### config.mk
export PLATFORM = asap7
export DESIGN_NAME = debounce_filter_flat
export DESIGN_NICKNAME = d
export VERILOG_FILES = /design/src/rtl/debounce_filter_if.sv /design/src/rtl/debounce_filter.sv /design/src/flat_wrapper.sv
export SDC_FILE = /design/constraint.sdc
export NUM_CORES = 1
export LEC_CHECK = 0
export ABC_CLOCK_PERIOD_IN_PS = 190
export BUFFER_PORTS_ARGS = -buffer_cell BUFx2_ASAP7_75t_R
export CAP_MARGIN = 40
export CORE_AREA = 1 1 5.1 5.3
export CORNER = BC
export DETAILED_ROUTE_END_ITERATION = 10
export DIE_AREA = 0 0 6.1 6.3
export HOLD_SLACK_MARGIN = 15.0
export PLACE_DENSITY = 0.44
export SYNTH_ARGS = -nofsm -noshare
export SYNTH_HDL_FRONTEND = slang
export SYNTH_SLANG_ARGS = --single-unit
### constraint.sdc
# times in ps, capacitances in fF
create_clock -name clk -period 190 [get_ports clk]
set_input_delay 38 -clock clk [delete_from_list [all_inputs] [get_ports clk]]
set_output_delay 38 -clock clk [all_outputs]
set_load 0.5 [all_outputs]
### src/rtl/debounce_filter_if.sv
// debounce_filter_if: sample-qualifier, raw input and filtered outputs
// of the debounce filter, bundled for port connection.
interface debounce_filter_if;
  logic en;
  logic d;
  logic q;
  logic busy;

  modport master (
    output en,
    output d,
    input  q,
    input  busy
  );

  modport slave (
    input  en,
    input  d,
    output q,
    output busy
  );
endinterface

### src/rtl/debounce_filter.sv
// debounce_filter: counter-based glitch filter, new level accepted after
// STABLE_CNT stable qualifying samples. DEBOUNCE_SYNC_EN adds 2-FF sync on d.
module debounce_filter #(
  parameter int   STABLE_CNT = 16,
  parameter int   CNT_W      = $clog2(STABLE_CNT + 1),
  parameter logic INIT       = 1'b0
) (
  input logic               clk,
  input logic               reset_n,
  debounce_filter_if.slave  bus
);

  if (STABLE_CNT < 1 || STABLE_CNT > 65535) begin : g_bad_cnt
    $error("debounce_filter: STABLE_CNT out of range 1..65535");
  end

  localparam logic [CNT_W-1:0] LAST = CNT_W'(STABLE_CNT - 1);

  typedef enum logic {
    STABLE = 1'b0,
    COUNT  = 1'b1
  } state_e;

  state_e           state_q, state_d;
  logic [CNT_W-1:0] cnt_q, cnt_d;
  logic             q_q, q_d;
  logic             s;

`ifdef DEBOUNCE_SYNC_EN
  logic sync1_q, sync2_q;

  // Synchronizer runs every clock so en gating does not stretch its delay
  always_ff @(posedge clk) begin
    if (!reset_n) begin
      sync1_q <= INIT;
      sync2_q <= INIT;
    end else begin
      sync1_q <= bus.d;
      sync2_q <= sync1_q;
    end
  end

  assign s = sync2_q;
`else
  assign s = bus.d;
`endif

  always_ff @(posedge clk) begin
    if (!reset_n) begin
      state_q <= STABLE;
      cnt_q   <= '0;
      q_q     <= INIT;
    end else begin
      state_q <= state_d;
      cnt_q   <= cnt_d;
      q_q     <= q_d;
    end
  end

  always_comb begin
    state_d = state_q;
    cnt_d   = cnt_q;
    q_d     = q_q;
    if (bus.en) begin
      priority case (1'b1)
        (s == q_q): begin
          cnt_d   = '0;
          state_d = STABLE;
        end
        (cnt_q == LAST): begin
          q_d     = s;
          cnt_d   = '0;
          state_d = STABLE;
        end
        default: begin
          cnt_d   = cnt_q + CNT_W'(1);
          state_d = COUNT;
        end
      endcase
    end
  end

  // COUNT is held exactly while cnt is nonzero, so the state flop is busy
  assign bus.q    = q_q;
  assign bus.busy = (state_q == COUNT);

endmodule

### src/flat_wrapper.sv
// flat-port wrapper written by rule: the top's interface ports become plain ports
module debounce_filter_flat 
#(
  parameter int   STABLE_CNT = 16,
  parameter int   CNT_W      = $clog2(STABLE_CNT + 1),
  parameter logic INIT       = 1'b0
)
  (clk, reset_n, bus_en, bus_d, bus_q, bus_busy);
  debounce_filter_if bus_i ();
  input logic clk;
  input logic reset_n;
  input wire logic [$bits(bus_i.en)-1:0] bus_en;
  input wire logic [$bits(bus_i.d)-1:0] bus_d;
  output wire logic [$bits(bus_i.q)-1:0] bus_q;
  output wire logic [$bits(bus_i.busy)-1:0] bus_busy;
  assign bus_i.en = bus_en;
  assign bus_i.d = bus_d;
  assign bus_q = bus_i.q;
  assign bus_busy = bus_i.busy;
  debounce_filter #(.STABLE_CNT(STABLE_CNT), .CNT_W(CNT_W), .INIT(INIT)) u_core (.clk(clk), .reset_n(reset_n), .bus(bus_i));
endmodule
### After elaboration in Yosys (flattened, before gate mapping)

Index checks and enable logic that the tools add are counted.

* latch bits: 0
* memories: 0
* input bits: 4
* output and inout bits: 2
* memory bits (writable): 0
* bits in read-only memories: 0
* logic and storage cells: 12
* register bits: 7

* order comparisons: 0
* equality and inequality tests: 2
* bitwise logic cells: 1
* mux-type cells: 4
* shifts and indexed selects: 0
* reduce and logical (&&, ||, !) cells: 1
* $mul: 0
* add/sub/neg operators: 1
* div/mod/pow operators: 0

Operators with widths (number)
* $mux W5: 2
* $add A5 B1 Y5 const B: 1
* $eq A5 B4 Y1 const B: 1
* $reduce_and A3 Y1: 1
* $mux W1: 2
* $eq A1 B1 Y1: 1
* $not A1 Y1: 1

### Logic depth before layout (Yosys ltp)

Gate-level depths: netlist of the first run.

* depth in word-level cells: 3
* depth in mapped cells: 4
* mapped depth without buffers: 4

### Worst setup path after synthesis of the first run

Ideal clock, no wire load.

* kind: register to register
* from: register u_core.cnt_q[0]
* to: register u_core.cnt_q[3]
* arrival: 137.3 ps
* clock period less this slack: 152.3 ps
* buffers on the path: 0
* setup time: 15.0 ps
* stages on the path, launching flop included: 5
* slack: 37.7 ps
* required time: 175.0 ps
* cells stage by stage: DFFHQNx1 > OR2x2 > OR3x4 > XOR2x2 > AND2x2

* longest elaborated chain between the ends: 3
* elaborated cells between the ends (all ways): 4
* those cells by class: add/sub (1); eq/ne (1); mux (2)

RTL lines
* from (decl): line debounce_filter.sv:25 `logic [CNT_W-1:0] cnt_q, cnt_d;`
* from (signal assigned): line debounce_filter.sv:55 `cnt_q <= cnt_d;`
* $add A5 B1 Y5 / $eq A5 B4 Y1 (equally long branches): line debounce_filter.sv:76, debounce_filter.sv:70
* $mux W5 (*) (2 in series): line debounce_filter.sv:65 `priority case (1'b1)`

Every way passes the cells marked *; elsewhere a longest branch is shown, timed or not.
A chain may end at the register's enable or synchronous reset.

### Worst setup path after layout of the first run

Ends and elaborated chain as after synthesis.

==> out/metrics.yaml, run 1 <==
synth:
  syn-cell-area_sq_um: 4.59
  synthesized_area_divided_by_synthesized_cell_count_sq_um: 0.139
  synthDominantCellAreaShare_pct: 44.4
  synth.largest_area_cell: "DFFHQNx1"
  yosysSeqAreaShare_pct: 44.4
  netlist-cell-type-count: 15
  yosys_warnings: 1
  yosys_register_bits: 7
  synth_nets: 37
  most_area_consuming_cells_after_synthesis: "DFFHQNx1 (44%), OA211x2 (7.6%), XNOR2x2 (7.0%), OA21x2 (6.7%), NOR2x1 (5.7%)"
  synthesis.instances: 33
critical_path:
  critPathCapture: "u_core.cnt_q[3]"
  worst-r2r-cell-count: 4
  cp_data_arrival_time_ps: 172
  crit_start: "u_core.cnt_q[0]"
  worstSetupEndpointType: "flip-flop"
  crit_path_start_kind: "flip-flop"
  regToRegEndpoint: "u_core.cnt_q[3]"
  timing.critical_path.required_ps: 212
  timing.reg2reg.setup_slack_ps: 40
  regToRegStartpoint: "u_core.cnt_q[0]"
  crit_fanout: 5
  timing.setup.critical_path_class: "reg2reg"
route:
  antenna_left: 0
  wirelength_m2_microns: 28
  wl_m3_microns: 34
  detailroute.wirelength.m4_microns: 5
  vias: 307
  drt_wl_total_microns: 71
  drt_pass1_iterations: 2
  vias_per_std_cell: 4.26
  drc: 0
  routedWlPerCell_microns: 0.986
  drt_iter0_drc: 3
sta:
  maxSlewHeadroom_pct: 88.1
  finalHoldViolCount: 0
  report.final.setup_viol: 0
  final_min_period_over_clock_period_pct: 79.1
  fmaxAchievable_mhz: 6650
  drv_slew: 0
  grt_setup_unrepaired: "false"
  final_tns_setup_ps: 0
  period_minus_slack_ps: 150
  holdWs_ps: 22.7
  fin_worst_skew_ps: 2.09
  worst_slew_pin_slew_ps: 38.0
run_status:
  result_of_the_run: "finished, final reports clean"
power:
  internal-power_mw: 0.120
  power.clock.fraction_pct: 53.4
  power_density_nw_per_um2: 24000
  peakVddDrop_mv: 4.31
  switching_pwr_mw: 0.0306
  combinational_fraction_of_design_power_pct: 7.0
  finalPower_mw: 0.151
  power.share.switching_pct: 20.3
  power.sequential.fraction_pct: 39.6
  cellLeakagePower_nw: 3.65
global_routing:
  grt_max_degree: 6
  globalRouteTotalUtil_pct: 2.75
  grt_first_pass_wirelength_microns: 124
  first_global_vias: 288
  global_route.overflow_total: 0
cells_and_area:
  layout-area-overhead-vs-synth_pct: 36.8
  final_layout_size_suffix_gt1_share_pct: 52.4
  num-fill-cells: 88
  num-nets-final: 47
  diodes: 0
  final_cell_area_sq_um: 6.28
flow_run:
  cap_violations: 0
placement:
  placement.io_buffers: 5
  dp_hpwl_microns: 54.4
  routabilityCongestion: 0.458
  total_cell_area_at_the_placement_stage_sq_um: 5.83
worst_hold_path:
  hold_class: "in2reg"
cts:
  post_cts_resize_count: 0
  cts-root-buf: "BUFx2"
  clock_tree.buffer_depth: 2
  cts_post_setup_buffers_inserted: 0
  tritoncts: "done"
  worst_skew_pair_latency_ps: 28
  cts-buffers-inserted: 3
  numClockSinks: 7
  clkSlewWorstSetupHoldPaths_ps: 12
  cts-htree-levels: 1
  cts_hold_repair.buffers: 0
floorplan:
  std_cell_rows: 15
  fp.coreArea_sq_um: 16.4
  die_area_sq_um: 38.4
  fp.dieH_microns: 6.30
  die_width_microns: 6.10
  num_io_pins: 6
  start_util_pct: 28.0
registers in the layout, summed over array words and instances (netlist names):
name / flops
u_core.bus.busy: 1
u_core.bus.q: 1
u_core.cnt_q: 5
cell families after synthesis:
group	after synthesis	synth area share [%]
buf+inv	4	3.81
simple gates	12	24.4
compound gates	7	16.8
xor+xnor	3	10.5
flops	7	44.4
synth_stat cells:
library cell	number
DFFHQNx1	7
XNOR2x2	2
NOR2x1	3
AND2x2	2
XOR2x2	1
INVx1	4
OR3x1	1
OA211x2	3
NAND2x1	1
OR2x2	1
AND3x1	2
OAI21x1	1
OR5x1	1
OA21x2	3
OR3x4	1
worst min-delay path by stage:
| stage | startpoint | to | slack, ps | cells past startpoint |
|---|---|---|---|---|
| global placement | u_core.cnt_q[1] | u_core.cnt_q[1] | 51 | 2 |
| CTS | reset_n | u_core.cnt_q[2] | 23 | 2 |
| detailed placement | u_core.cnt_q[1] | u_core.cnt_q[1] | 50 | 2 |
| global route | reset_n | u_core.cnt_q[2] | 23 | 2 |
| floorplan | reset_n | u_core.cnt_q[2] | 38 | 1 |
| finish | reset_n | u_core.cnt_q[2] | 23 | 2 |
power groups by stage:
stage	Sequential (mW)	Clock (mW)	Combinational [mW]
after floorplan	0.0613	0	0.00722
after global placement	0.0615	0	0.0107
after detailed placement	0.0614	0	0.0107
after CTS	0.0597	0.0806	0.0107
after global routing	0.0597	0.0830	0.0112
final	0.0597	0.0805	0.0106
cell usage in the layout, fill, tap and decap left out, drive strengths merged:
cell type  netlist  layout
AND2             2       2
NOR2             3       3
DFFHQN           7       7
OR3              2       2
OR5              1       1
INV              4       4
OA211            3       3
OA21             3       3
BUF              0       9
AND3             2       2
NAND2            1       1
XOR2             1       1
OR2              1       1
OAI21            1       1
XNOR2            2       2
layer usage:
metal	track usage [%]	part of all wire, %	vias up
M3	4.72	48	14
M2	5.62	39	157
M5	1.20	2.8	0
M1	-	-	129
M4	2.18	7.0	7
M6	0	0	0
M7	0	0	-
stage by stage:
stage	setup WS, ps	instances	util (%)
finish	39.7	72	38.3
global route	37.2	72	38.3
floorplan	37.7	33	-
global placement	30.2	68	35.6
CTS	39.9	72	38.3
detailed placement	29.2	68	35.6
worst max-delay path: stages (launching register included):
cell and delay (ps):
DFFHQNx1 49, OR2x2 23, OR3x4 34, XOR2x2 25, AND2x2 14
layout make-up:
cell class | instances | area, sq um | area share, %
Timing Repair Buffer | 5 | 0.365 | 5.80
Clock buffer | 4 | 0.452 | 7.19
Inverter | 4 | 0.175 | 2.78
Multi-Input combinational cell | 22 | 2.38 | 37.8
Tap cell | 30 | 0.875 | 13.9
Sequential cell | 7 | 2.04 | 32.5
(Power assumes the default switching activity.)
==> inputs of run 2 (changes only) <==
--- a/config.mk
+++ b/config.mk
@@ -5,7 +5,7 @@
 export SDC_FILE = /design/constraint.sdc
 export NUM_CORES = 1
 export LEC_CHECK = 0
-export ABC_CLOCK_PERIOD_IN_PS = 190
+export ABC_CLOCK_PERIOD_IN_PS = 130
 export BUFFER_PORTS_ARGS = -buffer_cell BUFx2_ASAP7_75t_R
 export CAP_MARGIN = 40
 export CORE_AREA = 1 1 5.1 5.3
@@ -13,7 +13,7 @@
 export DETAILED_ROUTE_END_ITERATION = 10
 export DIE_AREA = 0 0 6.1 6.3
 export HOLD_SLACK_MARGIN = 15.0
-export PLACE_DENSITY = 0.44
+export PLACE_DENSITY = 0.46
 export SYNTH_ARGS = -nofsm -noshare
 export SYNTH_HDL_FRONTEND = slang
 export SYNTH_SLANG_ARGS = --single-unit
==> constraint.sdc (replaced) <==
# times in ps, capacitances in fF
create_clock -name clk -period 130 [get_ports clk]
set_input_delay 26 -clock clk [delete_from_list [all_inputs] [get_ports clk]]
set_output_delay 26 -clock clk [all_outputs]
set_load 0.5 [all_outputs]
==> run 2 against run 1 <==
- the run now ends with setup timing unresolved
- die area unchanged
- sequential power up 44%
- worst setup slack worse by 43 ps
==> out/metrics.yaml, run 2 (synthesis gave the netlist of run 1 again) <==
route:
  vias: 332  # was 307
  drt_pass1_iterations: 1  # was 2
  vias_per_std_cell: 4.26  # about the same
  routedWlPerCell_microns: 0.910  # was 0.986 microns
  drt_iter0_drc: 0  # was 3
  antenna_left: 0  # unchanged
  drc: 0  # unchanged
  drt_wl_total_microns: 71  # unchanged
floorplan:
  fp.coreArea_sq_um: 16.4  # unchanged
  die_area_sq_um: 38.4  # unchanged
  num_io_pins: 6  # unchanged
  die_width_microns: 6.10  # unchanged
  std_cell_rows: 15  # unchanged
  start_util_pct: 28.0  # unchanged
  fp.dieH_microns: 6.30  # unchanged
global_routing:
  most_used_layer_global_route: "M2"  # unchanged
  grt_first_pass_wirelength_microns: 125  # was 124 microns
  grtUsagem4_pct: 2.06  # was 2.18%
  m2_usage_pct: 4.94  # was 5.62%
  global_route.overflow_total: 0  # unchanged
  globalRouteTotalUtil_pct: 2.75  # about the same
  grt_max_degree: 6  # unchanged
  first_global_vias: 344  # was 288
  grt.m3_usage_pct: 4.56  # was 4.72%
critical_path:
  critical_path.cell_chain: "OR2x2 -> OR3x4 -> XOR2x2 -> AND2x2"  # unchanged
  timing.critical_path.required_ps: 151  # was 212 ps
  crit_start: "u_core.cnt_q[0]"  # unchanged
  worst_path_largest_cell_delay_ps: 38  # was 49 ps
  crit_fanout: 2  # was 5
  timing.reg2reg.setup_slack_ps: -3  # was 40 ps
  critical_path.slowest_cell: "DFFHQNx1"  # unchanged
  critical-path-top-delay-family: "simple AND/OR/NAND/NOR gates"  # unchanged
  worstSetupEndpointType: "flip-flop"  # unchanged
  crit_path_start_kind: "flip-flop"  # unchanged
  cp.buffers_inverters: 0  # unchanged
  timing.setup.critical_path_class: "reg2reg"  # unchanged
  cp_data_arrival_time_ps: 154  # was 172 ps
  regToRegStartpoint: "u_core.cnt_q[0]"  # unchanged
cells_and_area:
  layout-area-overhead-vs-synth_pct: 44.4  # was 36.8%
  final_layout_size_suffix_gt1_share_pct: 58.3  # was 52.4%
  num-nets-final: 53  # was 47
  layout_commonest_cell: "BUFx2"  # unchanged
  mostFrequentLayoutCells: "BUFx2 (10), DFFHQNx1 (7), BUFx3 (5)"  # was BUFx2 (8), DFFHQNx1 (7), INVx1 (4)
  diodes: 0  # unchanged
  regMostFlops: "u_core.cnt_q"  # unchanged
  final_cell_area_sq_um: 6.63  # was 6.28 sq um
  largest_register_ff_count: 5  # unchanged
cts:
  cts-buffers-inserted: 3  # unchanged
  numClockSinks: 7  # unchanged
  cts-htree-levels: 1  # unchanged
  cts-root-buf: "BUFx2"  # unchanged
  tritoncts: "done"  # unchanged
  cts_post_setup_buffers_inserted: 0  # unchanged
  clkSlewWorstSetupHoldPaths_ps: 11  # was 12 ps
  clock_tree.buffer_depth: 2  # unchanged
  worst_skew_pair_latency_ps: 27  # was 28 ps
sta:
  final_critical_path_setup_slack_ps: -2.98  # was 39.7 ps
  worst_slew_pin_slew_ps: 26.9  # was 38.0 ps
  drv_slew: 0  # unchanged
  period_minus_slack_ps: 133  # was 150 ps
  fmaxAchievable_mhz: 7520  # was 6650 MHz
  fin_worst_skew_ps: 1.35  # was 2.09 ps
  final_min_period_over_clock_period_pct: 102  # was 79.1%
  grt_setup_unrepaired: "true"  # was false
  report.final.setup_viol: 2  # was 0
  finalHoldViolCount: 0  # unchanged
  maxSlewHeadroom_pct: 91.6  # was 88.1%
placement:
  dp_hpwl_microns: 60.1  # was 54.4 microns
  placement.io_buffers: 5  # unchanged
  total_cell_area_at_the_placement_stage_sq_um: 6.36  # was 5.83 sq um
  routabilityCongestion: 0.458  # about the same
run_status:
  result_of_the_run: "finished, violations left"  # was finished, final reports clean
  violations: "setup timing"
power:
  cellLeakagePower_nw: 4.04  # was 3.65 nW
  finalPower_mw: 0.179  # was 0.151 mW
  peakVddDrop_mv: 4.87  # was 4.31 mV
  power_density_nw_per_um2: 27000  # was 24000 nW/um^2
worst_hold_path:
  worstHoldStart: "bus_d"  # was reset_n
  hold_class: "in2reg"  # unchanged
flow_run:
  cap_violations: 0  # unchanged
[run 2: final timing paths]
kind / to / cells after the start
worst min-delay path: u_core.bus.q / 2
worst max-delay path: u_core.cnt_q[3] / 4
worst max register to register: u_core.cnt_q[3] / 4
worst min register to register: u_core.bus.busy / 2
[run 2: cell type report]
type,instances,area [sq um]
flip-flops and latches,7,2.04
repair buffers,11,0.875
fillers,96,9.77
multi-input cells,22,2.38
clock buffers,4,0.292
inverters,4,0.175
well taps,30,0.875
[run 2: power breakdown]
group | internal, mW | switching, mW | total, mW
Clock | 0.0405 | 0.0305 | 0.0710
Sequential | 0.0846 | 0.00110 | 0.0857
Combinational | 0.0130 | 0.00920 | 0.0222
[run 2: metrics by stage]
stage | instances | setup slack (ps) | utilization, % | setup TNS (ps) | hold WS (ps)
6_report | 78 | -2.98 | 40.4 | -4.58 | 20.9
5_1_grt | 78 | -5.52 | 40.4 | -10.3 | 20.2
4_1_cts | 79 | -2.96 | 41.0 | -2.96 | 20.9
3_5_place_dp | 74 | -8.70 | 38.8 | -15.9 | 41.2
3_3_place_gp | 74 | -7.93 | 38.8 | -14.2 | 41.1
2_1_floorplan | 33 | -21.5 | - | -52.4 | 26.2
[run 2: per-layer routing]
metal	part of all wire (%)	wire [microns]
M2	39	28
M3	41	29
M4	9.9	7
M5	7.0	5
M6	0	0
M7	0	0
[run 2: repair_timing]
action / 4_1_cts / 5_1_grt
hold buffers: 1 / 0
pin swaps: 1 / 1
endpoints found under the hold margin: 1 / 0
resized for setup: 0 / 0
endpoints found under the setup margin: 2 / 3
